This run uses the ASAP7 PDK with modified .lib files. The gates' delay, capacitance and power values were changed, so the results differ from those of the original ASAP7. The other PDK files (.lef, .gds, wire RC) are unchanged.

`src/rtl/ysyx_25030093_wbu.sv`:
```
// ysyx_25030093_wbu: writeback stage with one-entry hold buffer, register/CSR commit and next-PC select.
// Define YSYX_25030093_WBU_INSTRET_EN to enable the 64-bit retired-instruction counter on instret.
module ysyx_25030093_wbu #(
    parameter int DATA_WIDTH = 32,
    parameter int ADDR_WIDTH = 5,
    parameter logic [DATA_WIDTH-1:0] RESET_PC = 32'h8000_0000
) (
    input  logic                  clk,
    input  logic                  rst,
    input  logic                  in_valid,
    output logic                  in_ready,
    input  logic [DATA_WIDTH-1:0] in_pc,
    input  logic [ADDR_WIDTH-1:0] in_rd,
    input  logic                  in_rd_wen,
    input  logic [1:0]            in_wb_sel,
    input  logic [DATA_WIDTH-1:0] in_alu,
    input  logic [DATA_WIDTH-1:0] in_mem,
    input  logic [DATA_WIDTH-1:0] in_csr,
    input  logic                  in_csr_wen,
    input  logic                  in_ecall,
    input  logic                  in_mret,
    input  logic                  in_br_taken,
    input  logic [DATA_WIDTH-1:0] in_csr_wdata,
    input  logic [DATA_WIDTH-1:0] in_br_target,
    input  logic [DATA_WIDTH-1:0] csr_mtvec,
    input  logic [DATA_WIDTH-1:0] csr_mepc,
    output logic                  rf_wen,
    output logic [ADDR_WIDTH-1:0] rf_waddr,
    output logic [DATA_WIDTH-1:0] rf_wdata,
    output logic                  csr_wen,
    output logic [DATA_WIDTH-1:0] csr_wdata,
    output logic                  ecall_o,
    output logic [DATA_WIDTH-1:0] ecall_pc,
    output logic                  out_valid,
    input  logic                  out_ready,
    output logic [DATA_WIDTH-1:0] next_pc,
    output logic [63:0]           instret
);
    typedef enum logic {IDLE, HOLD} state_t;
    state_t state, state_n;
    logic [DATA_WIDTH-1:0] pc_r, alu_r, mem_r, csr_r, csr_wdata_r, br_target_r;
    logic [ADDR_WIDTH-1:0] rd_r;
    logic [1:0] wb_sel_r;
    logic rd_wen_r, csr_wen_r, ecall_r, mret_r, br_taken_r;
    logic fire_in, commit;
    logic [DATA_WIDTH-1:0] pc4, wb_data, npc;
    // Reset low also blocks both handshakes so a held result can never commit during reset.
    assign in_ready  = rst & ((state == IDLE) | out_ready);
    assign out_valid = rst & (state == HOLD);
    assign fire_in   = in_valid & in_ready;
    assign commit    = out_valid & out_ready;
    always_comb begin
        state_n = state;
        if (fire_in)
            state_n = HOLD;
        else if (commit)
            state_n = IDLE;
    end
    always_ff @(posedge clk) begin
        if (!rst)
            state <= IDLE;
        else
            state <= state_n;
    end
    always_ff @(posedge clk) begin
        if (fire_in) begin
            pc_r        <= in_pc;
            rd_r        <= in_rd;
            rd_wen_r    <= in_rd_wen;
            wb_sel_r    <= in_wb_sel;
            alu_r       <= in_alu;
            mem_r       <= in_mem;
            csr_r       <= in_csr;
            csr_wen_r   <= in_csr_wen;
            ecall_r     <= in_ecall;
            mret_r      <= in_mret;
            br_taken_r  <= in_br_taken;
            csr_wdata_r <= in_csr_wdata;
            br_target_r <= in_br_target;
        end
    end
    always_comb begin
        pc4     = pc_r + DATA_WIDTH'(4);
        wb_data = wb_sel_r == 2'd0 ? alu_r :
                  wb_sel_r == 2'd1 ? mem_r :
                  wb_sel_r == 2'd2 ? pc4 : csr_r;
        npc     = ecall_r ? csr_mtvec :
                  mret_r ? csr_mepc :
                  br_taken_r ? br_target_r : pc4;
    end
    assign rf_wen    = commit & rd_wen_r & (rd_r != '0);
    assign rf_waddr  = rf_wen ? rd_r : '0;
    assign rf_wdata  = rf_wen ? wb_data : '0;
    assign csr_wen   = commit & csr_wen_r;
    assign csr_wdata = csr_wen ? csr_wdata_r : '0;
    assign ecall_o   = commit & ecall_r;
    assign ecall_pc  = ecall_o ? pc_r : '0;
    always_ff @(posedge clk) begin
        if (!rst)
            next_pc <= RESET_PC;
        else if (commit)
            next_pc <= npc;
    end
`ifdef YSYX_25030093_WBU_INSTRET_EN
    always_ff @(posedge clk) begin
        if (!rst)
            instret <= '0;
        else if (commit)
            instret <= instret + 64'd1;
    end
`else
    assign instret = '0;
`endif
endmodule
```
`config.mk`:
```
export PLATFORM = asap7
export DESIGN_NAME = ysyx_25030093_wbu
export DESIGN_NICKNAME = d
export VERILOG_FILES = /design/src/rtl/ysyx_25030093_wbu.sv
export SDC_FILE = /design/constraint.sdc
export NUM_CORES = 1
export LEC_CHECK = 0
export BC_NLDM_LIB_FILES = /design/modified/asap7sc7p5t_AO_RVT_FF_nldm_211120.lib /design/modified/asap7sc7p5t_INVBUF_RVT_FF_nldm_220122.lib /design/modified/asap7sc7p5t_OA_RVT_FF_nldm_211120.lib /design/modified/asap7sc7p5t_SIMPLE_RVT_FF_nldm_211120.lib /design/modified/asap7sc7p5t_SEQ_RVT_FF_nldm_220123.lib
export BUFFER_PORTS_ARGS = -buffer_cell BUFx2_ASAP7_75t_R
export CORE_AREA = 1.2 1.2 20.1 20.3
export CORNER = BC
export DETAILED_ROUTE_END_ITERATION = 16
export DIE_AREA = 0 0 21.3 21.5
export PLACE_DENSITY = 0.79
export SYNTH_ARGS = -nofsm -noshare
export SYNTH_HDL_FRONTEND = slang
export SYNTH_SLANG_ARGS = --single-unit
```
`constraint.sdc`:
```
# times in ps, capacitances in fF
create_clock -name clk -period 525 [get_ports clk]
set_input_delay 52.5 -clock clk [delete_from_list [all_inputs] [get_ports clk]]
set_output_delay 52.5 -clock clk [all_outputs]
set_load 2 [all_outputs]
```
`asap7_excerpts/config.mk`:
```
# From asap7/config.mk (excerpt)
# A value set with ?= is a default, which the design's own settings replace.
export DONT_USE_CELLS          = *x1p*_ASAP7* *xp*_ASAP7*
export DONT_USE_CELLS          += SDF* ICG*
export PLACE_DENSITY ?= 0.60
export MIN_ROUTING_LAYER       ?= M2
export MIN_CLK_ROUTING_LAYER   ?= M4
export MAX_ROUTING_LAYER       ?= M7
```
`asap7_excerpts/tech.lef`:
```
# From asap7/lef/asap7_tech_1x_201209.lef (excerpt)
LAYER M1
  TYPE ROUTING ;
  DIRECTION VERTICAL ;
  PITCH 0.036 ;
  WIDTH 0.018 ;
END M1
LAYER M2
  TYPE ROUTING ;
  DIRECTION HORIZONTAL ;
  WIDTH 0.018 ;
  PITCH 0.045 0.036 ;
END M2
LAYER M3
  TYPE ROUTING ;
  DIRECTION VERTICAL ;
  PITCH 0.036 ;
  WIDTH 0.018 ;
END M3
LAYER M4
  TYPE ROUTING ;
  DIRECTION HORIZONTAL ;
  PITCH 0.048 ;
  WIDTH 0.024 ;
END M4
LAYER M5
  TYPE ROUTING ;
  DIRECTION VERTICAL ;
  PITCH 0.048 ;
  WIDTH 0.024 ;
END M5
LAYER M6
  TYPE ROUTING ;
  DIRECTION HORIZONTAL ;
  PITCH 0.064 ;
  WIDTH 0.032 ;
END M6
LAYER M7
  TYPE ROUTING ;
  DIRECTION VERTICAL ;
  PITCH 0.064 ;
  WIDTH 0.032 ;
  TYPE ROUTING ;
  DIRECTION VERTICAL ;
END M7
# From asap7/lef/asap7sc7p5t_28_R_1x_220121a.lef (excerpt)
SITE asap7sc7p5t
  CLASS CORE ;
  SIZE 0.054 BY 0.270 ;
END asap7sc7p5t
```
`asap7_excerpts/setRC.tcl`:
```
# From asap7/setRC.tcl (excerpt)
# Resistance in kohm and capacitance in fF, per um of wire. Final timing uses extracted values instead.
set_layer_rc -layer M2 -resistance 4.62311E-02 -capacitance 1.84542E-01
set_layer_rc -layer M3 -resistance 3.63251E-02 -capacitance 1.53955E-01
set_layer_rc -layer M4 -resistance 2.03083E-02 -capacitance 1.89434E-01
set_layer_rc -layer M5 -resistance 1.93005E-02 -capacitance 1.71593E-01
set_layer_rc -layer M6 -resistance 1.18619E-02 -capacitance 1.76146E-01
set_layer_rc -layer M7 -resistance 1.25311E-02 -capacitance 1.47030E-01
set_wire_rc -signal -resistance 3.23151E-02 -capacitance 1.73323E-01
set_wire_rc -clock -resistance 5.13971E-02 -capacitance 1.44549E-01
```
`asap7_excerpts/modified/cells.lib`:
```
/* Modified .lib (not the original ASAP7 values) */
/* Excerpt of the modified library that the flow read. Cells: for some kinds of gate, the type with
   the most total area after synthesis of run 1. It also covers part of the worst setup path after
   layout of run 1. Some of that path's arcs have their delay table, with only the index points near
   the path's slews and loads. Further tables are examples, with their first few index points only.
   Units and nominal conditions, the same in each file, are given once. Other cells, attributes and
   tables are omitted. */
/* /design/modified/asap7sc7p5t_AO_RVT_FF_nldm_211120.lib (modified) */
library (asap7sc7p5t_AO_RVT_FF_nldm_211120) {
  delay_model : table_lookup;
  capacitive_load_unit (1,ff);
  leakage_power_unit : "1pW";
  time_unit : "1ps";
  voltage_unit : "1V";
  nom_voltage : 0.77;
  lu_table_template (delay_template_7x7_x1) {
    variable_1 : input_net_transition;
    variable_2 : total_output_net_capacitance;
  }
  power_lut_template (power_template_7x7_x1) {
    variable_1 : input_transition_time;
    variable_2 : total_output_net_capacitance;
  }
  cell (AO21x1_ASAP7_75t_R) {
    area : 0.08748;
    leakage_power () {
      value : 132.044;
    }
    pin (Y) {
      direction : output;
      function : "(A1 * A2) + (B)";
      timing () {
        related_pin : "A1";
        timing_sense : positive_unate;
        timing_type : combinational;
        cell_rise (delay_template_7x7_x1) {
          index_1 ("5, 10, 20");
          index_2 ("0.72, 1.44");
          values ( \
            "9.96746, 11.8062", \
            "10.6772, 12.519", \
            "11.8522, 13.7277" \
          );
        }
      }
      internal_power () {
        related_pin : "B";
        when : "(!A1 * !A2)";
        rise_power (power_template_7x7_x1) {
          index_1 ("5, 10, 20");
          index_2 ("0.72, 1.44");
          values ( \
            "0.104633, 0.109555", \
            "0.0996089, 0.103659", \
            "0.0966672, 0.100339" \
          );
        }
      }
    }
    pin (A1) {
      direction : input;
      capacitance : 0.632408;
      rise_capacitance : 0.632408;
      fall_capacitance : 0.623829;
    }
    pin (A2) {
      direction : input;
      capacitance : 0.646856;
      rise_capacitance : 0.646856;
      fall_capacitance : 0.646681;
    }
    pin (B) {
      direction : input;
      capacitance : 0.647152;
      rise_capacitance : 0.639354;
      fall_capacitance : 0.647152;
    }
  }
}
/* /design/modified/asap7sc7p5t_INVBUF_RVT_FF_nldm_220122.lib (modified) */
library (asap7sc7p5t_INVBUF_RVT_FF_nldm_211120) {
  lu_table_template (delay_template_7x7_x1) {
    variable_1 : input_net_transition;
    variable_2 : total_output_net_capacitance;
  }
  cell (BUFx2_ASAP7_75t_R) {
    area : 0.0729;
    leakage_power () {
      value : 156.561;
    }
    pin (Y) {
      direction : output;
      function : "A";
      timing () {
        related_pin : "A";
        timing_sense : positive_unate;
        timing_type : combinational;
        cell_rise (delay_template_7x7_x1) {
          index_1 ("10, 20");
          index_2 ("2.88, 5.76, 11.52");
          values ( \
            "16.3483, 20.3698, 27.9732", \
            "19.0122, 23.0235, 30.6259" \
          );
        }
      }
    }
    pin (A) {
      direction : input;
      capacitance : 0.496256;
      rise_capacitance : 0.496256;
      fall_capacitance : 0.495967;
    }
  }
  cell (INVx1_ASAP7_75t_R) {
    area : 0.04374;
    leakage_power () {
      value : 31.9639;
    }
    pin (Y) {
      direction : output;
      function : "!A";
      timing () {
        related_pin : "A";
        timing_sense : negative_unate;
        timing_type : combinational;
        cell_rise (delay_template_7x7_x1) {
          index_1 ("5, 10, 20");
          index_2 ("0.72, 1.44, 2.88");
          values ( \
            "4.27289, 5.8976, 9.07904", \
            "5.48885, 7.2811, 10.4482", \
            "7.20966, 9.59032, 13.3417" \
          );
        }
      }
    }
    pin (A) {
      direction : input;
      capacitance : 0.567484;
      rise_capacitance : 0.567453;
      fall_capacitance : 0.567484;
    }
  }
}
/* /design/modified/asap7sc7p5t_OA_RVT_FF_nldm_211120.lib (modified) */
library (asap7sc7p5t_OA_RVT_FF_nldm_211120) {
  lu_table_template (delay_template_7x7_x1) {
    variable_1 : input_net_transition;
    variable_2 : total_output_net_capacitance;
  }
  cell (OA211x2_ASAP7_75t_R) {
    area : 0.11664;
    leakage_power () {
      value : 151.621;
    }
    pin (Y) {
      direction : output;
      function : "(A1 * B * C) + (A2 * B * C)";
      timing () {
        related_pin : "A2";
        timing_sense : positive_unate;
        timing_type : combinational;
        cell_rise (delay_template_7x7_x1) {
          index_1 ("10, 20");
          index_2 ("1.44, 2.88, 5.76");
          values ( \
            "27.7558, 31.7037, 38.2987", \
            "31.6645, 35.5856, 42.1343" \
          );
        }
      }
    }
    pin (A1) {
      direction : input;
      capacitance : 0.546578;
      rise_capacitance : 0.542005;
      fall_capacitance : 0.546578;
    }
    pin (A2) {
      direction : input;
      capacitance : 0.576123;
      rise_capacitance : 0.575768;
      fall_capacitance : 0.576123;
    }
    pin (B) {
      direction : input;
      capacitance : 0.441387;
      rise_capacitance : 0.441387;
      fall_capacitance : 0.434594;
    }
    pin (C) {
      direction : input;
      capacitance : 0.451734;
      rise_capacitance : 0.451734;
      fall_capacitance : 0.443533;
    }
  }
}
/* /design/modified/asap7sc7p5t_SIMPLE_RVT_FF_nldm_211120.lib (modified) */
library (asap7sc7p5t_SIMPLE_RVT_FF_nldm_250407) {
  lu_table_template (delay_template_7x7) {
    variable_1 : input_net_transition;
    variable_2 : total_output_net_capacitance;
  }
  power_lut_template (power_template_7x7) {
    variable_1 : input_transition_time;
    variable_2 : total_output_net_capacitance;
  }
  cell (AND3x1_ASAP7_75t_R) {
    area : 0.08748;
    cell_leakage_power : 105.106;
    leakage_power () {
      value : 105.106;
    }
    pin (Y) {
      direction : output;
      function : "(A * B * C)";
      timing () {
        related_pin : "A";
        timing_sense : positive_unate;
        timing_type : combinational;
        cell_rise (delay_template_7x7) {
          index_1 ("5, 10, 20");
          index_2 ("0.72, 1.44, 2.88");
          values ( \
            "15.7137, 18.2676, 22.6285", \
            "16.9664, 19.5061, 23.8603", \
            "19.4497, 22.0027, 26.3705" \
          );
        }
      }
    }
    pin (A) {
      direction : input;
      capacitance : 0.476925;
      rise_capacitance : 0.476268;
      fall_capacitance : 0.476925;
    }
    pin (B) {
      direction : input;
      capacitance : 0.447086;
      rise_capacitance : 0.447086;
      fall_capacitance : 0.438931;
    }
    pin (C) {
      direction : input;
      capacitance : 0.471154;
      rise_capacitance : 0.471154;
      fall_capacitance : 0.462439;
    }
  }
  cell (NAND2x1_ASAP7_75t_R) {
    area : 0.08748;
    cell_leakage_power : 76.6739;
    leakage_power () {
      value : 76.6739;
    }
    pin (Y) {
      direction : output;
      function : "(!A) + (!B)";
      timing () {
        related_pin : "A";
        timing_sense : negative_unate;
        timing_type : combinational;
        cell_rise (delay_template_7x7) {
          index_1 ("5, 10");
          index_2 ("0.72, 1.44");
          values ( \
            "6.20395, 7.80576", \
            "7.51518, 9.12656" \
          );
        }
      }
    }
    pin (A) {
      direction : input;
      capacitance : 0.960292;
      rise_capacitance : 0.960292;
      fall_capacitance : 0.930326;
    }
    pin (B) {
      direction : input;
      capacitance : 0.961689;
      rise_capacitance : 0.960257;
      fall_capacitance : 0.961689;
    }
  }
  cell (NOR2x1_ASAP7_75t_R) {
    area : 0.08748;
    cell_leakage_power : 72.0205;
    leakage_power () {
      value : 72.0205;
    }
    pin (Y) {
      direction : output;
      function : "(!A * !B)";
      timing () {
        related_pin : "A";
        timing_sense : negative_unate;
        timing_type : combinational;
        cell_rise (delay_template_7x7) {
          index_1 ("5, 10, 20");
          index_2 ("0.72, 1.44, 2.88");
          values ( \
            "5.62883, 7.19599, 10.2612", \
            "6.63989, 8.25707, 11.3376", \
            "7.94246, 9.87059, 13.2935" \
          );
        }
      }
      internal_power () {
        related_pin : "B";
        rise_power (power_template_7x7) {
          index_1 ("5, 10");
          index_2 ("0.72, 1.44");
          values ( \
            "0.343838, 0.351785", \
            "0.335004, 0.341593" \
          );
        }
      }
    }
    pin (A) {
      direction : input;
      capacitance : 1.02407;
      rise_capacitance : 0.989585;
      fall_capacitance : 1.02407;
    }
    pin (B) {
      direction : input;
      capacitance : 1.03794;
      rise_capacitance : 1.03794;
      fall_capacitance : 1.0361;
    }
  }
  cell (OR3x1_ASAP7_75t_R) {
    area : 0.08748;
    cell_leakage_power : 105.57;
    leakage_power () {
      value : 105.57;
    }
    pin (Y) {
      direction : output;
      function : "(A) + (B) + (C)";
      timing () {
        related_pin : "B";
        timing_sense : positive_unate;
        timing_type : combinational;
        cell_fall (delay_template_7x7) {
          index_1 ("20, 40, 80");
          index_2 ("0.72, 1.44, 2.88");
          values ( \
            "22.6995, 25.2808, 29.5856", \
            "26.2474, 28.9136, 33.3594", \
            "31.7615, 34.5582, 39.0986" \
          );
        }
      }
    }
    pin (A) {
      direction : input;
      capacitance : 0.614473;
      rise_capacitance : 0.614473;
      fall_capacitance : 0.613319;
    }
    pin (B) {
      direction : input;
      capacitance : 0.576396;
      rise_capacitance : 0.565372;
      fall_capacitance : 0.576396;
    }
    pin (C) {
      direction : input;
      capacitance : 0.607492;
      rise_capacitance : 0.595173;
      fall_capacitance : 0.607492;
    }
  }
  cell (OR3x2_ASAP7_75t_R) {
    area : 0.10206;
    pin (Y) {
      direction : output;
      function : "(A) + (B) + (C)";
      timing () {
        related_pin : "A";
        timing_sense : positive_unate;
        timing_type : combinational;
        cell_fall (delay_template_7x7) {
          index_1 ("20, 40, 80");
          index_2 ("11.52, 23.04");
          values ( \
            "42.7811, 57.1226", \
            "48.3889, 62.7309", \
            "56.8535, 71.4144" \
          );
        }
      }
    }
    pin (A) {
      direction : input;
      capacitance : 0.615297;
      rise_capacitance : 0.615297;
      fall_capacitance : 0.614324;
    }
    pin (B) {
      direction : input;
      capacitance : 0.576346;
      rise_capacitance : 0.565214;
      fall_capacitance : 0.576346;
    }
    pin (C) {
      direction : input;
      capacitance : 0.604804;
      rise_capacitance : 0.592546;
      fall_capacitance : 0.604804;
    }
  }
  cell (OR5x1_ASAP7_75t_R) {
    area : 0.11664;
    pin (Y) {
      direction : output;
      function : "(A) + (B) + (C) + (D) + (E)";
      timing () {
        related_pin : "A";
        timing_sense : positive_unate;
        timing_type : combinational;
        cell_fall (delay_template_7x7) {
          index_1 ("20, 40, 80");
          index_2 ("11.52, 23.04");
          values ( \
            "60.4685, 88.043", \
            "65.6471, 93.1904", \
            "73.5991, 101.345" \
          );
        }
      }
    }
    pin (A) {
      direction : input;
      capacitance : 0.5333;
      rise_capacitance : 0.5333;
      fall_capacitance : 0.53151;
    }
    pin (B) {
      direction : input;
      capacitance : 0.491129;
      rise_capacitance : 0.480419;
      fall_capacitance : 0.491129;
    }
    pin (C) {
      direction : input;
      capacitance : 0.489246;
      rise_capacitance : 0.478015;
      fall_capacitance : 0.489246;
    }
    pin (D) {
      direction : input;
      capacitance : 0.489627;
      rise_capacitance : 0.477525;
      fall_capacitance : 0.489627;
    }
    pin (E) {
      direction : input;
      capacitance : 0.52795;
      rise_capacitance : 0.515077;
      fall_capacitance : 0.52795;
    }
  }
  cell (TIELOx1_ASAP7_75t_R) {
    area : 0.04374;
    cell_leakage_power : 1.40981;
    leakage_power () {
      value : 1.40981;
    }
    pin (L) {
      direction : output;
      function : "0";
    }
  }
  cell (XOR2x2_ASAP7_75t_R) {
    area : 0.16038;
    cell_leakage_power : 277.587;
    leakage_power () {
      value : 277.587;
    }
    pin (Y) {
      direction : output;
      function : "(A * !B) + (!A * B)";
      timing () {
        related_pin : "B";
        timing_sense : non_unate;
        timing_type : combinational;
        cell_rise (delay_template_7x7) {
          index_1 ("10, 20, 40");
          index_2 ("1.44, 2.88, 5.76");
          values ( \
            "27.4235, 30.2592, 35.0859", \
            "30.6205, 33.4538, 38.2829", \
            "35.4036, 38.2242, 43.0471" \
          );
        }
      }
    }
    pin (A) {
      direction : input;
      capacitance : 0.846452;
      rise_capacitance : 0.780911;
      fall_capacitance : 0.846452;
    }
    pin (B) {
      direction : input;
      capacitance : 0.919479;
      rise_capacitance : 0.919479;
      fall_capacitance : 0.91392;
    }
  }
}
/* /design/modified/asap7sc7p5t_SEQ_RVT_FF_nldm_220123.lib (modified) */
library (asap7sc7p5t_SEQ_RVT_FF_nldm_220123) {
  lu_table_template (delay_template_7x7) {
    variable_1 : input_net_transition;
    variable_2 : total_output_net_capacitance;
  }
  power_lut_template (passive_power_template_7x1) {
    variable_1 : input_transition_time;
  }
  cell (DFFHQNx1_ASAP7_75t_R) {
    area : 0.2916;
    leakage_power () {
      value : 242.624;
    }
    pin (QN) {
      direction : output;
      function : "IQN";
      timing () {
        related_pin : "CLK";
        timing_sense : non_unate;
        timing_type : rising_edge;
        cell_fall (delay_template_7x7) {
          index_1 ("10, 20, 40");
          index_2 ("5.76, 11.52");
          values ( \
            "41.5632, 53.3735", \
            "43.7334, 55.568", \
            "46.8692, 58.6954" \
          );
        }
      }
    }
    pin (CLK) {
      direction : input;
      capacitance : 0.407168;
      rise_capacitance : 0.40361;
      fall_capacitance : 0.407168;
      internal_power () {
        when : "(!D * !QN)";
        fall_power (passive_power_template_7x1) {
          index_1 ("5, 10, 20");
          values ( \
            "0.722639, 0.716806, 0.711614" \
          );
        }
      }
    }
    pin (D) {
      direction : input;
      capacitance : 0.484653;
      rise_capacitance : 0.484653;
      fall_capacitance : 0.48302;
    }
    ff (IQN,IQNN) {
      clocked_on : "CLK";
      next_state : "!D";
    }
  }
}
```
Results with the modified .lib:
After elaboration in Yosys (flattened, before gate mapping)
Cells that the tools add are included.
{"block": "word_totals", "word_cells": 43, "inputBits": 272, "out_inout_bits": 202, "reg_bits": 237}
{"block": "op_classes", "bitwise_logic": 10, "n_reduce_logical": 3, "add_sub_neg": 1, "n_mux": 12, "eq_ne": 2}
{"cell": "32-bit two-way mux", "n": 9}
{"cell": "32-bit by 3-bit adder with 32-bit output (second input constant)", "n": 1}
{"cell": "1-bit bitwise AND", "n": 8}
{"cell": "5-bit two-way mux", "n": 1}
{"cell": "5-bit nonzero test", "n": 1}
{"cell": "2-bit by 1-bit == test with 1-bit output (second input constant)", "n": 1}
{"cell": "2-bit == test (second input constant)", "n": 1}
{"cell": "2-bit zero test", "n": 1}
{"cell": "1-bit two-way mux", "n": 2}
{"cell": "2-bit nonzero test", "n": 1}
{"cell": "1-bit inverter", "n": 1}
{"cell": "1-bit bitwise OR", "n": 1}

Longest topological paths before layout
Gate-level depths: netlist of run 1.
{"block": "logic_depth", "ltp_word": 5, "mapped_depth": 8, "mapped_depth_nobuf": 6}

Worst setup path after synthesis of run 1
OpenSTA, ideal clock, no wires.
{"block": "synth_timing", "path_type": "register -> output", "start": "register pc_r[18]", "end": "output rf_wdata[31]", "path_slack_ps": 264.5, "path_stages_with_launch": 8, "required_ps": 472.5, "n_path_buf": 2, "arrival_time_ps": 208.0, "path_cell_list": "DFFHQNx1 -> BUFx3 -> OR4x1 -> BUFx3 -> OR4x1 -> OR3x1 -> XOR2x2 -> OA211x2"}
{"block": "synth_between", "elab_chain_len": 5}
{"element": "start, declared", "line_no": "41", "text": "logic [DATA_WIDTH-1:0] pc_r, alu_r, mem_r, csr_r, csr_wdata_r, br_target_r;"}
{"element": "start signal, assigned", "line_no": "67", "text": "pc_r <= in_pc;"}
{"element": "32-bit by 3-bit adder with 32-bit output", "line_no": "83", "text": "pc4 = pc_r + DATA_WIDTH'(4);"}
{"element": "32-bit two-way mux", "line_no": "86", "text": "wb_sel_r == 2'd2 ? pc4 : csr_r;"}
{"element": "32-bit two-way mux", "line_no": "85", "text": "wb_sel_r == 2'd1 ? mem_r :"}
{"element": "32-bit two-way mux", "line_no": "84", "text": "wb_data = wb_sel_r == 2'd0 ? alu_r :"}
{"element": "32-bit two-way mux", "line_no": "93", "text": "assign rf_wdata = rf_wen ? wb_data : '0;"}
{"element": "end, declared", "line_no": "29", "text": "output logic [DATA_WIDTH-1:0] rf_wdata,"}
No other way between the ends.

Worst setup path in the final report of run 1
{"block": "layout_timing", "start": "register pc_r[2]", "end": "output rf_wdata[31]"}
The elaborated chain is that of the path after synthesis.

Cells and area after synthesis of run 1, for the excerpt's cell types
{"lib_cell": "DFFHQNx1", "n": 237, "total_area_um2": 69.109}
{"lib_cell": "NOR2x1", "n": 296, "total_area_um2": 25.894}
{"lib_cell": "AO21x1", "n": 274, "total_area_um2": 23.970}
{"lib_cell": "BUFx2", "n": 174, "total_area_um2": 12.685}
{"lib_cell": "OA211x2", "n": 49, "total_area_um2": 5.715}
{"lib_cell": "INVx1", "n": 92, "total_area_um2": 4.024}
{"lib_cell": "NAND2x1", "n": 39, "total_area_um2": 3.412}
{"lib_cell": "AND3x1", "n": 33, "total_area_um2": 2.887}
{"lib_cell": "OR3x1", "n": 25, "total_area_um2": 2.187}
{"lib_cell": "XOR2x2", "n": 9, "total_area_um2": 1.443}
{"lib_cell": "OR5x1", "n": 4, "total_area_um2": 0.467}
{"lib_cell": "OR3x2", "n": 1, "total_area_um2": 0.102}
{"lib_cell": "TIELOx1", "n": 1, "total_area_um2": 0.044}
{"lib_cell": "other types (26)", "n": 210, "total_area_um2": 24.392}
{"lib_cell": "all cells", "n": 1444, "total_area_um2": 176.331}

Slew, load and delay along the final worst setup path of run 1
Extracted parasitics: loads include the wires, and delays are computed at the effective capacitance, not at the whole load.
{"block": "layout_path_start", "path_type": "register -> output", "launch_clk_at_ps": 68.2}
{"lib_cell": "DFFHQNx1", "arc": "CLK to QN", "edge_in_out": "rise to fall", "input_wire_delay_ps": 0.0, "input_transition_ps": 11.4, "output_load_fF": 8.57, "arc_delay_ps": 47.2, "t_out_ps": 115.4}
{"lib_cell": "OR5x1", "arc": "A to Y", "edge_in_out": "fall to fall", "input_wire_delay_ps": 1.0, "input_transition_ps": 43.5, "output_load_fF": 11.94, "arc_delay_ps": 65.7, "t_out_ps": 182.1}
{"lib_cell": "OR3x2", "arc": "A to Y", "edge_in_out": "fall to fall", "input_wire_delay_ps": 3.5, "input_transition_ps": 71.8, "output_load_fF": 14.77, "arc_delay_ps": 58.1, "t_out_ps": 243.7}
{"lib_cell": "OR3x1", "arc": "B to Y", "edge_in_out": "fall to fall", "input_wire_delay_ps": 0.8, "input_transition_ps": 47.5, "output_load_fF": 2.79, "arc_delay_ps": 34.1, "t_out_ps": 278.5}
{"lib_cell": "XOR2x2", "arc": "B to Y", "edge_in_out": "fall to rise", "input_wire_delay_ps": 0.1, "input_transition_ps": 19.9, "output_load_fF": 2.05, "arc_delay_ps": 31.7, "t_out_ps": 310.4}
{"lib_cell": "OA211x2", "arc": "A2 to Y", "edge_in_out": "rise to rise", "input_wire_delay_ps": 0.3, "input_transition_ps": 12.0, "output_load_fF": 0.83, "arc_delay_ps": 26.8, "t_out_ps": 337.6}
{"lib_cell": "BUFx2", "arc": "A to Y", "edge_in_out": "rise to rise", "input_wire_delay_ps": 0.1, "input_transition_ps": 11.7, "output_load_fF": 3.24, "arc_delay_ps": 17.0, "t_out_ps": 354.6}
{"block": "layout_path_end", "arrival_time_ps": 355.5, "required_ps": 472.5, "path_slack_ps": 117.0}

Results with the modified .lib:
==> results by group, run 1 <==
Clock network
  – Worst-Skew Late Latency: a little over 70 ps
  – CTS root buf: BUFx4
  – CTS Buf Count: 28
  – Max clock buf depth: 3
  – CTS H-Tree Depth: 1
  – CTS tree: done
  – Setup repair bufs after CTS: 0
  – Clock Pin Slew Worst Setup and Hold Paths: 11 ps
  – Clock sink count: ~240

Timing
  – Final setup viols: 0
  – Worst-margin pin slew: about 190 ps
  – Fmax: roughly 2.5 GHz
  – Pins Over Slew Limit: 0
  – Setup TNS: 0 ps
  – Hold_ws: 3.77 ps
  – Final Hold Vio Count: 0
  – Rel. slew slack: between 40% and 50%
  – Setup Skew: between 5 and 6 ps
  – Fin crit share: between 70 and 80%
  – Min Tclk post-route: 408 ps
  – RSZ-0062 raised after global routing: no

Worst setup path
  – Worst Reg2Reg Path Length in Cells: 5
  – WP data required: approximately 470 ps
  – WP data arrival: between 300 and 400 ps
  – Worst Setup Start Kind: flip-flop
  – Crit Path Class: reg -> out
  – CP max FO: 15
  – Reg2reg end: next_pc[21]$_SDFFE_PN0P_
  – Reg2Reg Setup Slack: between 200 and 250 ps
  – Reg2reg start: br_taken_r$_DFFE_PP_
  – Critical path's top delay family: simple AND/OR/NAND/NOR gates
  – CP peak stage delay: between 60 and 70 ps
  – Critical path's slowest cell: OR5x1
  – Crit end category: output port
  – Crit-path cells: OR5x1, OR3x2, OR3x1, XOR2x2, OA211x2, BUFx2
  – Crit path buf inv count: 1

Layout
  – Final Instance Area: 224 um^2
  – Commonest non-fill, non-tap cell in the layout: BUFx2
  – Filler cells: about 1800
  – Commonest non-fill, non-tap cells in the layout: BUFx2 (624), NOR2x1 (296), AO21x1 (274), DFFHQNx1 (237), INVx1 (92)
  – Nets: 2255
  – Antenna diodes: 0
  – Share of cells above drive strength 1: 41.7%
  – Layout Cells excl Fill: around 2100
  – Area Growth Syn to Fin: 26.9%

Place
  – Gpl congestion: just over 0.6
  – DP HPWL: between 3000 and 4000 um
  – Placed Cells: approximately 1900
  – Port bufs: roughly 400
  – Placed Area: around 200 um^2

Detailed routing
  – Via-per-instance ratio: 7.15
  – DRC viols: 0
  – Highest Signal Layer: M5
  – Initial DRC count: 394
  – Via count: between 15000 and 20000
  – DR WL M3: between 2000 and 2500 um
  – DRT M2 WL: 1860 um
  – Routed wire per std cell: around 2.5 um
  – Total Wirelength: around 5400 um
  – Post-route ant nets: 0
  – First-pass iteration count of the detailed router: 4
  – M4 wire len: ~770 um

Synthesis
  – Synth Instances: roughly 1400
  – Synth Warn #: 1
  – Yosys reg bits: 237
  – Seq/Total Area, Yosys: 39.2%
  – Compound-Gate Fraction of Synth Area: around a quarter
  – Asr flop ratio synth: 0%
  – Main combinational cell family by area after synthesis: compound AO/OA/AOI/OAI gates
  – Adder-Cell Fraction of Synth Area: 0%
  – Syn avg cell area: 0.122 um^2
  – Xor/xnor share of the synthesized area: 1.18%
  – Post-synth cell types: 39
  – Main synth FF type: DFFHQNx1
  – Simple-gate area share of the yosys netlist: about a quarter
  – Synthesized cell area: 176 um^2

Worst hold path
  – Destination of the worst hold path: next_pc[8]$_SDFFE_PN0P_
  – Worst hold path class: in -> reg
  – Worst hold start: csr_mtvec[8]
  – Hold Crit Depth: 3

Pwr
  – Power Density: between 7000 and 8000 mW/mm^2
  – Leak Pwr: 214 nW
  – Peak VDD IR: approximately 2200 uV

Global routing
  – First-pass GRT wire length: about 8000 um
  – Remaining Overflow, GRT: 0
  – GRT Total Usage: approximately 13%
  – Number of global-route vias before repair: 14202
  – Largest net degree at the start of global routing: about 120

Floorplan
  – Io pins: 474
  – Die height: approximately 22 um
  – Core area: about 360 um^2
  – Die ar.: around 460 um^2
  – Initial core utilization: about half
  – Row count: 70
  – Die W: around 21 um

Run
  – Max-cap viol count: 0

Status
  – Status: finished clean
==> layout make-up <==
type	count	area (um^2)	area share [%]
clock buffer	50	7.58	3.39
sequential	237	69.1	30.9
tap	140	4.08	1.82
clock inverter	1	0.0729	0.0326
tie	64	2.80	1.25
timing repair buffer	627	46.3	20.7
multi-input combinational	933	89.8	40.1
inverter	92	4.02	1.80
==> kinds of logic after synthesis <==
kind of cell	Yosys count
simple gates	474
flops	237
compound gates	446
buf+inv	273
xor+xnor	13
other cells	1
==> cells in the mapped netlist (9+ instances only) <==
cell type  instances  area [um^2]
AND2x2            28         2.45
AND3x1            33         2.89
AO21x1           274         24.0
AO221x1           16         2.33
AO32x1            17         1.98
AOI21x1           10         1.17
BUFx2            174         12.7
DFFHQNx1         237         69.1
INVx1             92         4.02
NAND2x1           39         3.41
NOR2x1           296         25.9
OA211x2           49         5.72
OA21x2            34         3.47
OAI21x1           21         2.45
OR2x2             21         1.84
OR3x1             25         2.19
OR4x1             16         1.63
XOR2x2             9         1.44
==> sequential cells by signal, indices dropped and copies added (netlist names), 5 cells and up <==
register,count
alu_r,32
br_target_r,32
csr_r,32
csr_wdata_r,32
mem_r,32
next_pc,32
pc_r,32
rd_r,5
==> report_power, final <==
group / internal, mW / total [mW] / switching (mW)
clock network: 0.206 / 0.417 / 0.211
logic: 0.196 / 0.433 / 0.237
registers: 0.821 / 0.934 / 0.113
==> stage by stage <==
step / util, % / worst slack (ps) / total power, mW
2_1_floorplan: - / 264 / 1.27
3_3_place_gp: 56.4 / 179 / 1.35
3_5_place_dp: 56.4 / 177 / 1.35
4_1_cts: 62.7 / 116 / 1.78
5_1_grt: 62.8 / 103 / 1.84
6_report: 62.8 / 117 / 1.78
==> worst max-delay path by stage <==
stage / startpoint / slack (ps) / cells after the start / to
4_1_cts: pc_r[2]$_DFFE_PP_ / 116 / 6 / rf_wdata[31]
3_5_place_dp: rst / 177 / 7 / rf_wdata[6]
6_report: pc_r[2]$_DFFE_PP_ / 117 / 6 / rf_wdata[31]
5_1_grt: pc_r[2]$_DFFE_PP_ / 103 / 6 / rf_wdata[31]
2_1_floorplan: pc_r[18]$_DFFE_PP_ / 264 / 7 / rf_wdata[31]
3_3_place_gp: rst / 179 / 7 / rf_wdata[9]
==> worst reg2reg max path: cells and delay by family (launching register included) <==
kind                   cells  stage delay (ps)
flip-flops                 1               78
buffers and inverters      1               63
AND/OR/NAND/NOR            1               46
AO/OA/AOI/OAI              3              111
==> metal layers <==
metal	GRT usage (%)	up-vias
M1	-	5804
M2	30.0	7860
M3	26.2	1354
M4	5.27	303
M5	4.44	0
M6	0	0
M7	0	-
==> timing repair <==
| action | 4_1_cts | 5_1_grt |
|---|---|---|
| hold buffers | 204 | 0 |
| endpoints found under the setup margin | 0 | 0 |
| hold endpoints to repair | 204 | 0 |
| resized for setup | 0 | 0 |
Note: power is estimated with default switching activity, not from simulation.
==> run 2, diff against run 1 <==
==> config.mk (replaced) <==
export PLATFORM = asap7
export DESIGN_NAME = ysyx_25030093_wbu
export DESIGN_NICKNAME = d
export VERILOG_FILES = /design/src/rtl/ysyx_25030093_wbu.sv
export SDC_FILE = /design/constraint.sdc
export NUM_CORES = 1
export LEC_CHECK = 0
export ABC_AREA = 1
export BC_NLDM_LIB_FILES = /design/modified/asap7sc7p5t_AO_RVT_FF_nldm_211120.lib /design/modified/asap7sc7p5t_INVBUF_RVT_FF_nldm_220122.lib /design/modified/asap7sc7p5t_OA_RVT_FF_nldm_211120.lib /design/modified/asap7sc7p5t_SIMPLE_RVT_FF_nldm_211120.lib /design/modified/asap7sc7p5t_SEQ_RVT_FF_nldm_220123.lib
export BUFFER_PORTS_ARGS = -buffer_cell BUFx2_ASAP7_75t_R
export CORE_AREA = 1.2 1.2 21 21.2
export CORNER = BC
export DETAILED_ROUTE_END_ITERATION = 16
export DIE_AREA = 0 0 22.2 22.4
export PLACE_DENSITY = 0.78
export SYNTH_ARGS = -nofsm -noshare
export SYNTH_HDL_FRONTEND = slang
export SYNTH_SLANG_ARGS = --single-unit
==> constraint.sdc (replaced) <==
# times in ps, capacitances in fF
create_clock -name clk -period 410 [get_ports clk]
set_input_delay 41 -clock clk [delete_from_list [all_inputs] [get_ports clk]]
set_output_delay 41 -clock clk [all_outputs]
set_load 2 [all_outputs]
Results with the modified .lib:
==> run 2 against run 1 <==
Net effect: core utilization grew 1.4 points; die area grew 8.6%; clock-buffer cell count shrank 8; sequential cell count is the same; total power grew 29%; clock power grew 24%; sequential power grew 21%; final area grew 12%; non-clock buffer count grew 169; critical path type unchanged; largest cell class unchanged; largest power group unchanged.
==> results by group, run 2 <==
Synthesis
  – Yosys reg bits: 237 (unchanged)
  – Synth top cells by count: AO21x1 (250), DFFHQNx1 (237), INVx1 (196), NAND2x1 (161)
  – Synth Instances: 1620 (+12%)
  – Synth Warn #: 1 (unchanged)
  – Seq/Total Area, Yosys: 35.9% (-3.3 points)
  – Asr flop ratio synth: 0% (unchanged)
  – Post-synth top area share: 35.9% (-3.3 points)
  – Post-synth cell types: 39 (unchanged)
  – Synthesized cell area: 192 um^2 (+9.1%)
  – Main synth FF type: DFFHQNx1
  – Syn avg cell area: 0.119 um^2 (-2.7%)
  – Most area-hungry cell type in the Yosys netlist: DFFHQNx1
  – Count leader, synth: AO21x1
  – Ranking of synthesized cells by area: DFFHQNx1 (36%), AO21x1 (11%), NAND2x1 (7.3%)

Worst setup path
  – WP data required: 369 ps (-103 ps)
  – Critical path's slowest cell: INVx1
  – WP data arrival: 336 ps (-20 ps)
  – Crit end category: output port
  – Worst Setup Start Kind: flip-flop
  – Crit-path cells: INVx1, NOR2x1, INVx1, AOI21x1, OA21x2, BUFx2
  – Crit Path Class: reg -> out
  – CP peak stage delay: 85 ps (+19 ps)
  – CP most frequent cell: INVx1
  – CP max FO: 25 (+10)
  – Critical path's top delay family: buffers and inverters
  – Crit path buf inv count: 3 (+2)

Detailed routing
  – Total Wirelength: 6340 um (+18%)
  – Post-route ant nets: 0 (unchanged)
  – M4 wire len: 963 um (+25%)
  – Via-per-instance ratio: 7.19 (+0.67%)
  – DR WL M3: 3070 um (+28%)
  – DRC viols: 0 (unchanged)
  – DRT M2 WL: 1960 um (+5.1%)
  – Initial DRC count: 472 (+20%)
  – First-pass iteration count of the detailed router: 4 (unchanged)
  – Routed wire per std cell: 2.55 um (+1.8%)
  – Via count: 17863 (+17%)

Pwr
  – Peak VDD IR: 3320 uV (+52%)
  – Total power: 2.30 mW (+29%)
  – Leak Pwr: 235 nW (+10%)
  – Power Density: 9200 mW/mm^2 (+15%)

Timing
  – Min Tclk post-route: roughly 380 ps
  – Pins Over Slew Limit: 0 (unchanged)
  – Rel. slew slack: 40.9% (-1.2 points)
  – Setup Skew: 6.88 ps (+1.60 ps)
  – Final setup viols: 0 (unchanged)
  – Setup TNS: 0 ps (unchanged)
  – Final Hold Vio Count: 0 (unchanged)
  – RSZ-0062 raised after global routing: no
  – Fmax: 2.66 GHz
  – Fin crit share: about nine tenths
  – Worst-margin pin slew: 189 ps (+3.76 ps)

Layout
  – Filler cells: 1776 (+0.62%)
  – Share of cells above drive strength 1: 44.7% (+3.0 points)
  – Commonest non-fill, non-tap cells in the layout: BUFx2 (783), AO21x1 (250), DFFHQNx1 (237), INVx1 (196), NAND2x1 (161)
  – Antenna diodes: 0 (unchanged)
  – Nets: 2597 (+15%)
  – Commonest non-fill, non-tap cell in the layout: BUFx2
  – Area Growth Syn to Fin: 29.7%

Worst hold path
  – Worst hold path class: in -> reg

Clock network
  – Max clock buf depth: 3 (unchanged)
  – Setup repair bufs after CTS: 0 (unchanged)
  – Clock sink count: 237 (unchanged)
  – CTS tree: done
  – Cts hold-fix bufs: 271 (+33%)
  – Worst-Skew Late Latency: 72 ps (+2 ps)
  – Post-CTS sizing: 0 (unchanged)
  – CTS H-Tree Depth: 1 (unchanged)
  – Clock Pin Slew Worst Setup and Hold Paths: 11 ps (about the same)
  – CTS root buf: BUFx4
  – CTS Buf Count: 28 (unchanged)

Floorplan
  – Die ar.: 497 um^2 (+8.6%)
  – Core area: 388 um^2 (+9.1%)
  – Io pins: 474 (unchanged)
  – Row count: 73 (+4.3%)
  – Die height: 22.4 um (+4.2%)
  – Initial core utilization: 49.5% (about the same)
  – Die W: 22.2 um (+4.2%)

Place
  – DP HPWL: 4330 um (+8.6%)
  – Gpl congestion: 0.580 (-5.0%)
  – Port bufs: 409 (unchanged)

Global routing
  – Largest net degree at the start of global routing: 139 (+14%)
  – GRT Total Usage: 13.9% (+0.47 points)
  – Remaining Overflow, GRT: 0 (unchanged)
  – First-pass GRT wire length: 8760 um (+12%)
  – Number of global-route vias before repair: 15846 (+12%)

Status
  – Status: finished clean

Run
  – Max-cap viol count: 0 (unchanged)
-- run 2: worst paths after layout --
kind / cells past startpoint / end / slack (ps) / start
max reg2reg: 7 / next_pc[2]$_SDFFE_PN0P_ / 153 / mret_r$_DFFE_PP_
max: 6 / rf_wdata[13] / 33 / wb_sel_r[0]$_DFFE_PP_
min: 4 / csr_wdata_r[18]$_DFFE_PP_ / 5 / in_csr_wdata[18]
min reg2reg: 2 / csr_wdata_r[27]$_DFFE_PP_ / 34 / csr_wdata_r[27]$_DFFE_PP_
-- run 2: cells by family (layout without fill, tap and decap cells) --
group / Yosys count / count (layout) / synth area share (%)
compound gates: 490 / 490 / 26.2
xor+xnor: 14 / 14 / 1.20
buf+inv: 386 / 1040 / 12.8
flops: 237 / 237 / 35.9
other cells: 1 / 64 / 0.0227
simple gates: 492 / 492 / 23.9
-- run 2: tightest hold or removal path: cells and delay by family --
| kind | cells | cell delay [ps] |
|---|---|---|
| compound gates | 1 | 10 |
| simple gates | 1 | 11 |
| buf+inv | 2 | 22 |
-- run 2: power breakdown --
part           total [mW]  switching, mW  internal [mW]
clock network       0.516          0.266          0.249
registers            1.13         0.0897           1.04
logic               0.650          0.394          0.255
total                2.30          0.751           1.55
-- run 2: metal layers --
metal | part of all wire, % | global-route usage (%) | vias to the layer above
M5 | 5.4 | 4.31 | 4
M6 | 0 | 0 | 0
M3 | 49 | 28.7 | 1710
M7 | 0 | 0 | -
M1 | - | - | 6572
M2 | 31 | 29.7 | 9221
M4 | 15 | 5.13 | 356
-- run 2: area by class of cell --
cell class	count	area, um^2	share of cell area [%]
well taps	146	4.26	1.71
clock buffers	42	7.00	2.80
inverters	202	9.05	3.63
multi-input cells	996	98.8	39.6
flip-flops and latches	237	69.1	27.7
repair buffers	796	58.7	23.5
tie cells	64	2.80	1.12
-- run 2: through the flow --
stage          hold WS (ps)  cells  area [um^2]  setup WS, ps  util (%)
2_1_floorplan          33.0   1683          195           215         -
3_3_place_gp           33.8   2070          216           106      55.5
3_5_place_dp           33.7   2070          216           102      55.5
4_1_cts             0.00761   2383          242          39.0      62.4
5_1_grt              -0.874   2483          250          23.2      64.3
6_report               5.09   2483          250          33.4      64.3
==> run 3, diff against run 2 <==
==> config.mk (replaced) <==
export PLATFORM = asap7
export DESIGN_NAME = ysyx_25030093_wbu
export DESIGN_NICKNAME = d
export VERILOG_FILES = /design/src/rtl/ysyx_25030093_wbu.sv
export SDC_FILE = /design/constraint.sdc
export NUM_CORES = 1
export LEC_CHECK = 0
export BC_NLDM_LIB_FILES = /design/modified/asap7sc7p5t_AO_RVT_FF_nldm_211120.lib /design/modified/asap7sc7p5t_INVBUF_RVT_FF_nldm_220122.lib /design/modified/asap7sc7p5t_OA_RVT_FF_nldm_211120.lib /design/modified/asap7sc7p5t_SIMPLE_RVT_FF_nldm_211120.lib /design/modified/asap7sc7p5t_SEQ_RVT_FF_nldm_220123.lib
export BUFFER_PORTS_ARGS = -buffer_cell BUFx2_ASAP7_75t_R
export CORE_AREA = 1.2 1.2 20.1 20.3
export CORNER = BC
export DETAILED_ROUTE_END_ITERATION = 16
export DIE_AREA = 0 0 21.3 21.5
export PLACE_DENSITY = 0.79
export SYNTH_ARGS = -nofsm -noshare
export SYNTH_HDL_FRONTEND = slang
export SYNTH_SLANG_ARGS = --single-unit
Results with the modified .lib:
==> run 3 against run 2 <==
Net effect: combinational power down 5.4%; worst hold slack got worse by 1.5 ps; non-clock buffer count is 68 higher; global-route usage up 0.49 points; critical path depth stayed put; wire length decreased by 8.6%; core utilization rose by 3.2 points; cell count decreased by 4.3%; sequential cell count unchanged; total power up 0.19%; sequential power is 4% higher; critical endpoint is now rf_wdata[31].
==> results by group, run 3 (synthesis gave the netlist of run 1 again) <==
Pwr
  – Switch share: 32.0% (-0.68 points)
  – Leak Pwr: 231 nW (-1.7%)
  – Reg power frac: 51.0% (+1.7 points)
  – Peak VDD IR: 3220 uV (-2.9%)
  – Clock share of power: 22.3% (about the same)
  – Power Density: 9580 mW/mm^2 (+4.1%)
  – Internal power: 1.57 mW (+1.2%)
  – Power share of the combinational group: 26.7% (-1.6 points)
  – Switching power: 0.736 mW (-1.9%)

Clock network
  – Clock sink count: 237 (unchanged)
  – Clock Pin Slew Worst Setup and Hold Paths: 11 ps (about the same)
  – Setup repair bufs after CTS: 0 (unchanged)
  – CTS Buf Count: 28 (unchanged)
  – CTS H-Tree Depth: 1 (unchanged)
  – CTS tree: done
  – CTS root buf: BUFx4
  – Worst-Skew Late Latency: 73 ps (about the same)
  – Max clock buf depth: 3 (unchanged)

Detailed routing
  – DRC viols: 0 (unchanged)
  – First-pass iteration count of the detailed router: 4 (unchanged)
  – Via count: 16552 (-7.3%)
  – Total Wirelength: 5790 um (-8.6%)
  – Initial DRC count: 454 (-3.8%)
  – Post-route ant nets: 0 (unchanged)
  – Via-per-instance ratio: 6.97 (-3.1%)
  – Routed wire per std cell: 2.44 um (-4.5%)

Layout
  – Nets: 2492 (-4.0%)
  – Commonest non-fill, non-tap cells in the layout: BUFx2 (855), NOR2x1 (296), AO21x1 (274), DFFHQNx1 (237), INVx1 (92)
  – Filler cells: 1644 (-7.4%)
  – Commonest non-fill, non-tap cell in the layout: BUFx2
  – Area Growth Syn to Fin: 36.3%
  – Final Instance Area: 240 um^2 (-3.8%)
  – Share of cells above drive strength 1: 47.7% (+3.0 points)
  – Antenna diodes: 0 (unchanged)

Floorplan
  – Initial core utilization: 49.5% (about the same)
  – Die height: 21.5 um (-4.0%)
  – Row count: 70 (-4.1%)
  – Die W: 21.3 um (-4.1%)
  – Core area: 356 um^2 (-8.3%)
  – Die ar.: 458 um^2 (-7.9%)
  – Io pins: 474 (unchanged)

Worst setup path
  – WP data arrival: 346 ps (+11 ps)
  – Crit path buf inv count: 1 (-2)
  – Critical path's slowest cell: OR5x2
  – Crit Path Class: reg -> out
  – CP peak stage delay: 60 ps (-25 ps)
  – WP data required: 369 ps (about the same)
  – Critical path's top delay family: simple AND/OR/NAND/NOR gates
  – Worst Setup Start Kind: flip-flop
  – Crit end category: output port
  – CP max FO: 15 (-40%)
  – Crit-path cells: OR5x2, OR3x2, OR3x1, XOR2x2, OA211x2, BUFx2

Timing
  – Fmax: 2.58 GHz (-2.8%)
  – Min Tclk post-route: 387 ps (+10.8 ps)
  – Hold_ws: 3.60 ps (-1.50 ps)
  – Final Hold Vio Count: 0 (unchanged)
  – Setup Skew: 4.99 ps (-1.90 ps)
  – Setup TNS: 0 ps (unchanged)
  – Worst-margin pin slew: 186 ps (-2.89 ps)
  – Fin crit share: 94.5% (+2.6 points)
  – Final setup viols: 0 (unchanged)
  – RSZ-0062 raised after global routing: no
  – Pins Over Slew Limit: 0 (unchanged)
  – Rel. slew slack: 41.8% (+0.90 points)

Status
  – Status: finished clean

Worst hold path
  – Worst hold path class: in -> reg

Place
  – Port bufs: 409 (unchanged)
  – Gpl congestion: 0.605 (+4.3%)
  – DP HPWL: 3990 um (-7.8%)
  – Placed Area: 201 um^2 (-6.6%)

Global routing
  – First-pass GRT wire length: 8400 um (-4.1%)
  – GRT Total Usage: 14.4% (+0.49 points)
  – Number of global-route vias before repair: 15271 (-3.6%)
  – Remaining Overflow, GRT: 0 (unchanged)
  – Largest net degree at the start of global routing: 67 (-52%)

Run
  – Max-cap viol count: 0 (unchanged)
## run 3: cell count changes in the layout (fill, tap and decap cells not counted), moves of 43 or more
cell     before  now
OA21x2      118   34
NAND2x1     161   39
AND3x1      146   33
INVx1       196   92
OA211x2       6   49
BUFx2       783  855
NOR2x1       98  296
AOI21x1      59   10
## run 3: layer usage
metal	wire, um	track usage, %
M2	1930	31.0
M3	2700	29.1
M4	786	5.27
M5	373	5.04
M6	0	0
M7	0	0
## run 3: tightest hold or removal path: cells and delay by family
family / cells / cell delay [ps]
buffers and inverters: 3 / 33
AOI/OAI and AO/OA: 1 / 11
## run 3: what timing repair did
| item | in CTS | in global routing |
|---|---|---|
| hold endpoints to repair | 222 | 34 |
| gates resized for setup | 0 | 1 |
| hold buffers | 388 | 50 |
| setup endpoints to repair | 0 | 1 |
## run 3: metrics by stage
step           utilization (%)  cells  total power [mW]  worst slack (ps)
6_report                  67.5   2375              2.30              22.6
5_1_grt                   67.5   2375              2.37              9.55
4_1_cts                   66.4   2325              2.27              10.1
3_5_place_dp              56.5   1892              1.73              85.5
3_3_place_gp              56.5   1892              1.73              89.8
2_1_floorplan                -   1507              1.62               161
## run 3: worst paths after layout
kind	slack, ps	endpoint	start	cells after the start
max	23	rf_wdata[31]	pc_r[2]$_DFFE_PP_	6
min reg2reg	34	next_pc[24]$_SDFFE_PN0P_	next_pc[24]$_SDFFE_PN0P_	2
min	4	alu_r[27]$_DFFE_PP_	in_alu[27]	4
max reg2reg	153	next_pc[20]$_SDFFE_PN0P_	pc_r[2]$_DFFE_PP_	5
## run 3: cell type report
type / count / area [um^2] / share of cell area, %
Clock buffer: 45 / 6.95 / 2.89
Inverter: 92 / 4.02 / 1.67
Multi-Input combinational cell: 933 / 89.8 / 37.4
Tie cell: 64 / 2.80 / 1.16
Timing Repair Buffer: 864 / 63.5 / 26.4
Sequential cell: 237 / 69.1 / 28.8
Tap cell: 140 / 4.08 / 1.70
## run 3: power groups by stage
stage | Clock, mW | Sequential, mW | Combinational [mW]
2_1_floorplan | 0 | 1.16 | 0.460
4_1_cts | 0.510 | 1.17 | 0.592
3_3_place_gp | 0 | 1.19 | 0.534
5_1_grt | 0.542 | 1.18 | 0.643
3_5_place_dp | 0 | 1.19 | 0.536
6_report | 0.513 | 1.17 | 0.615
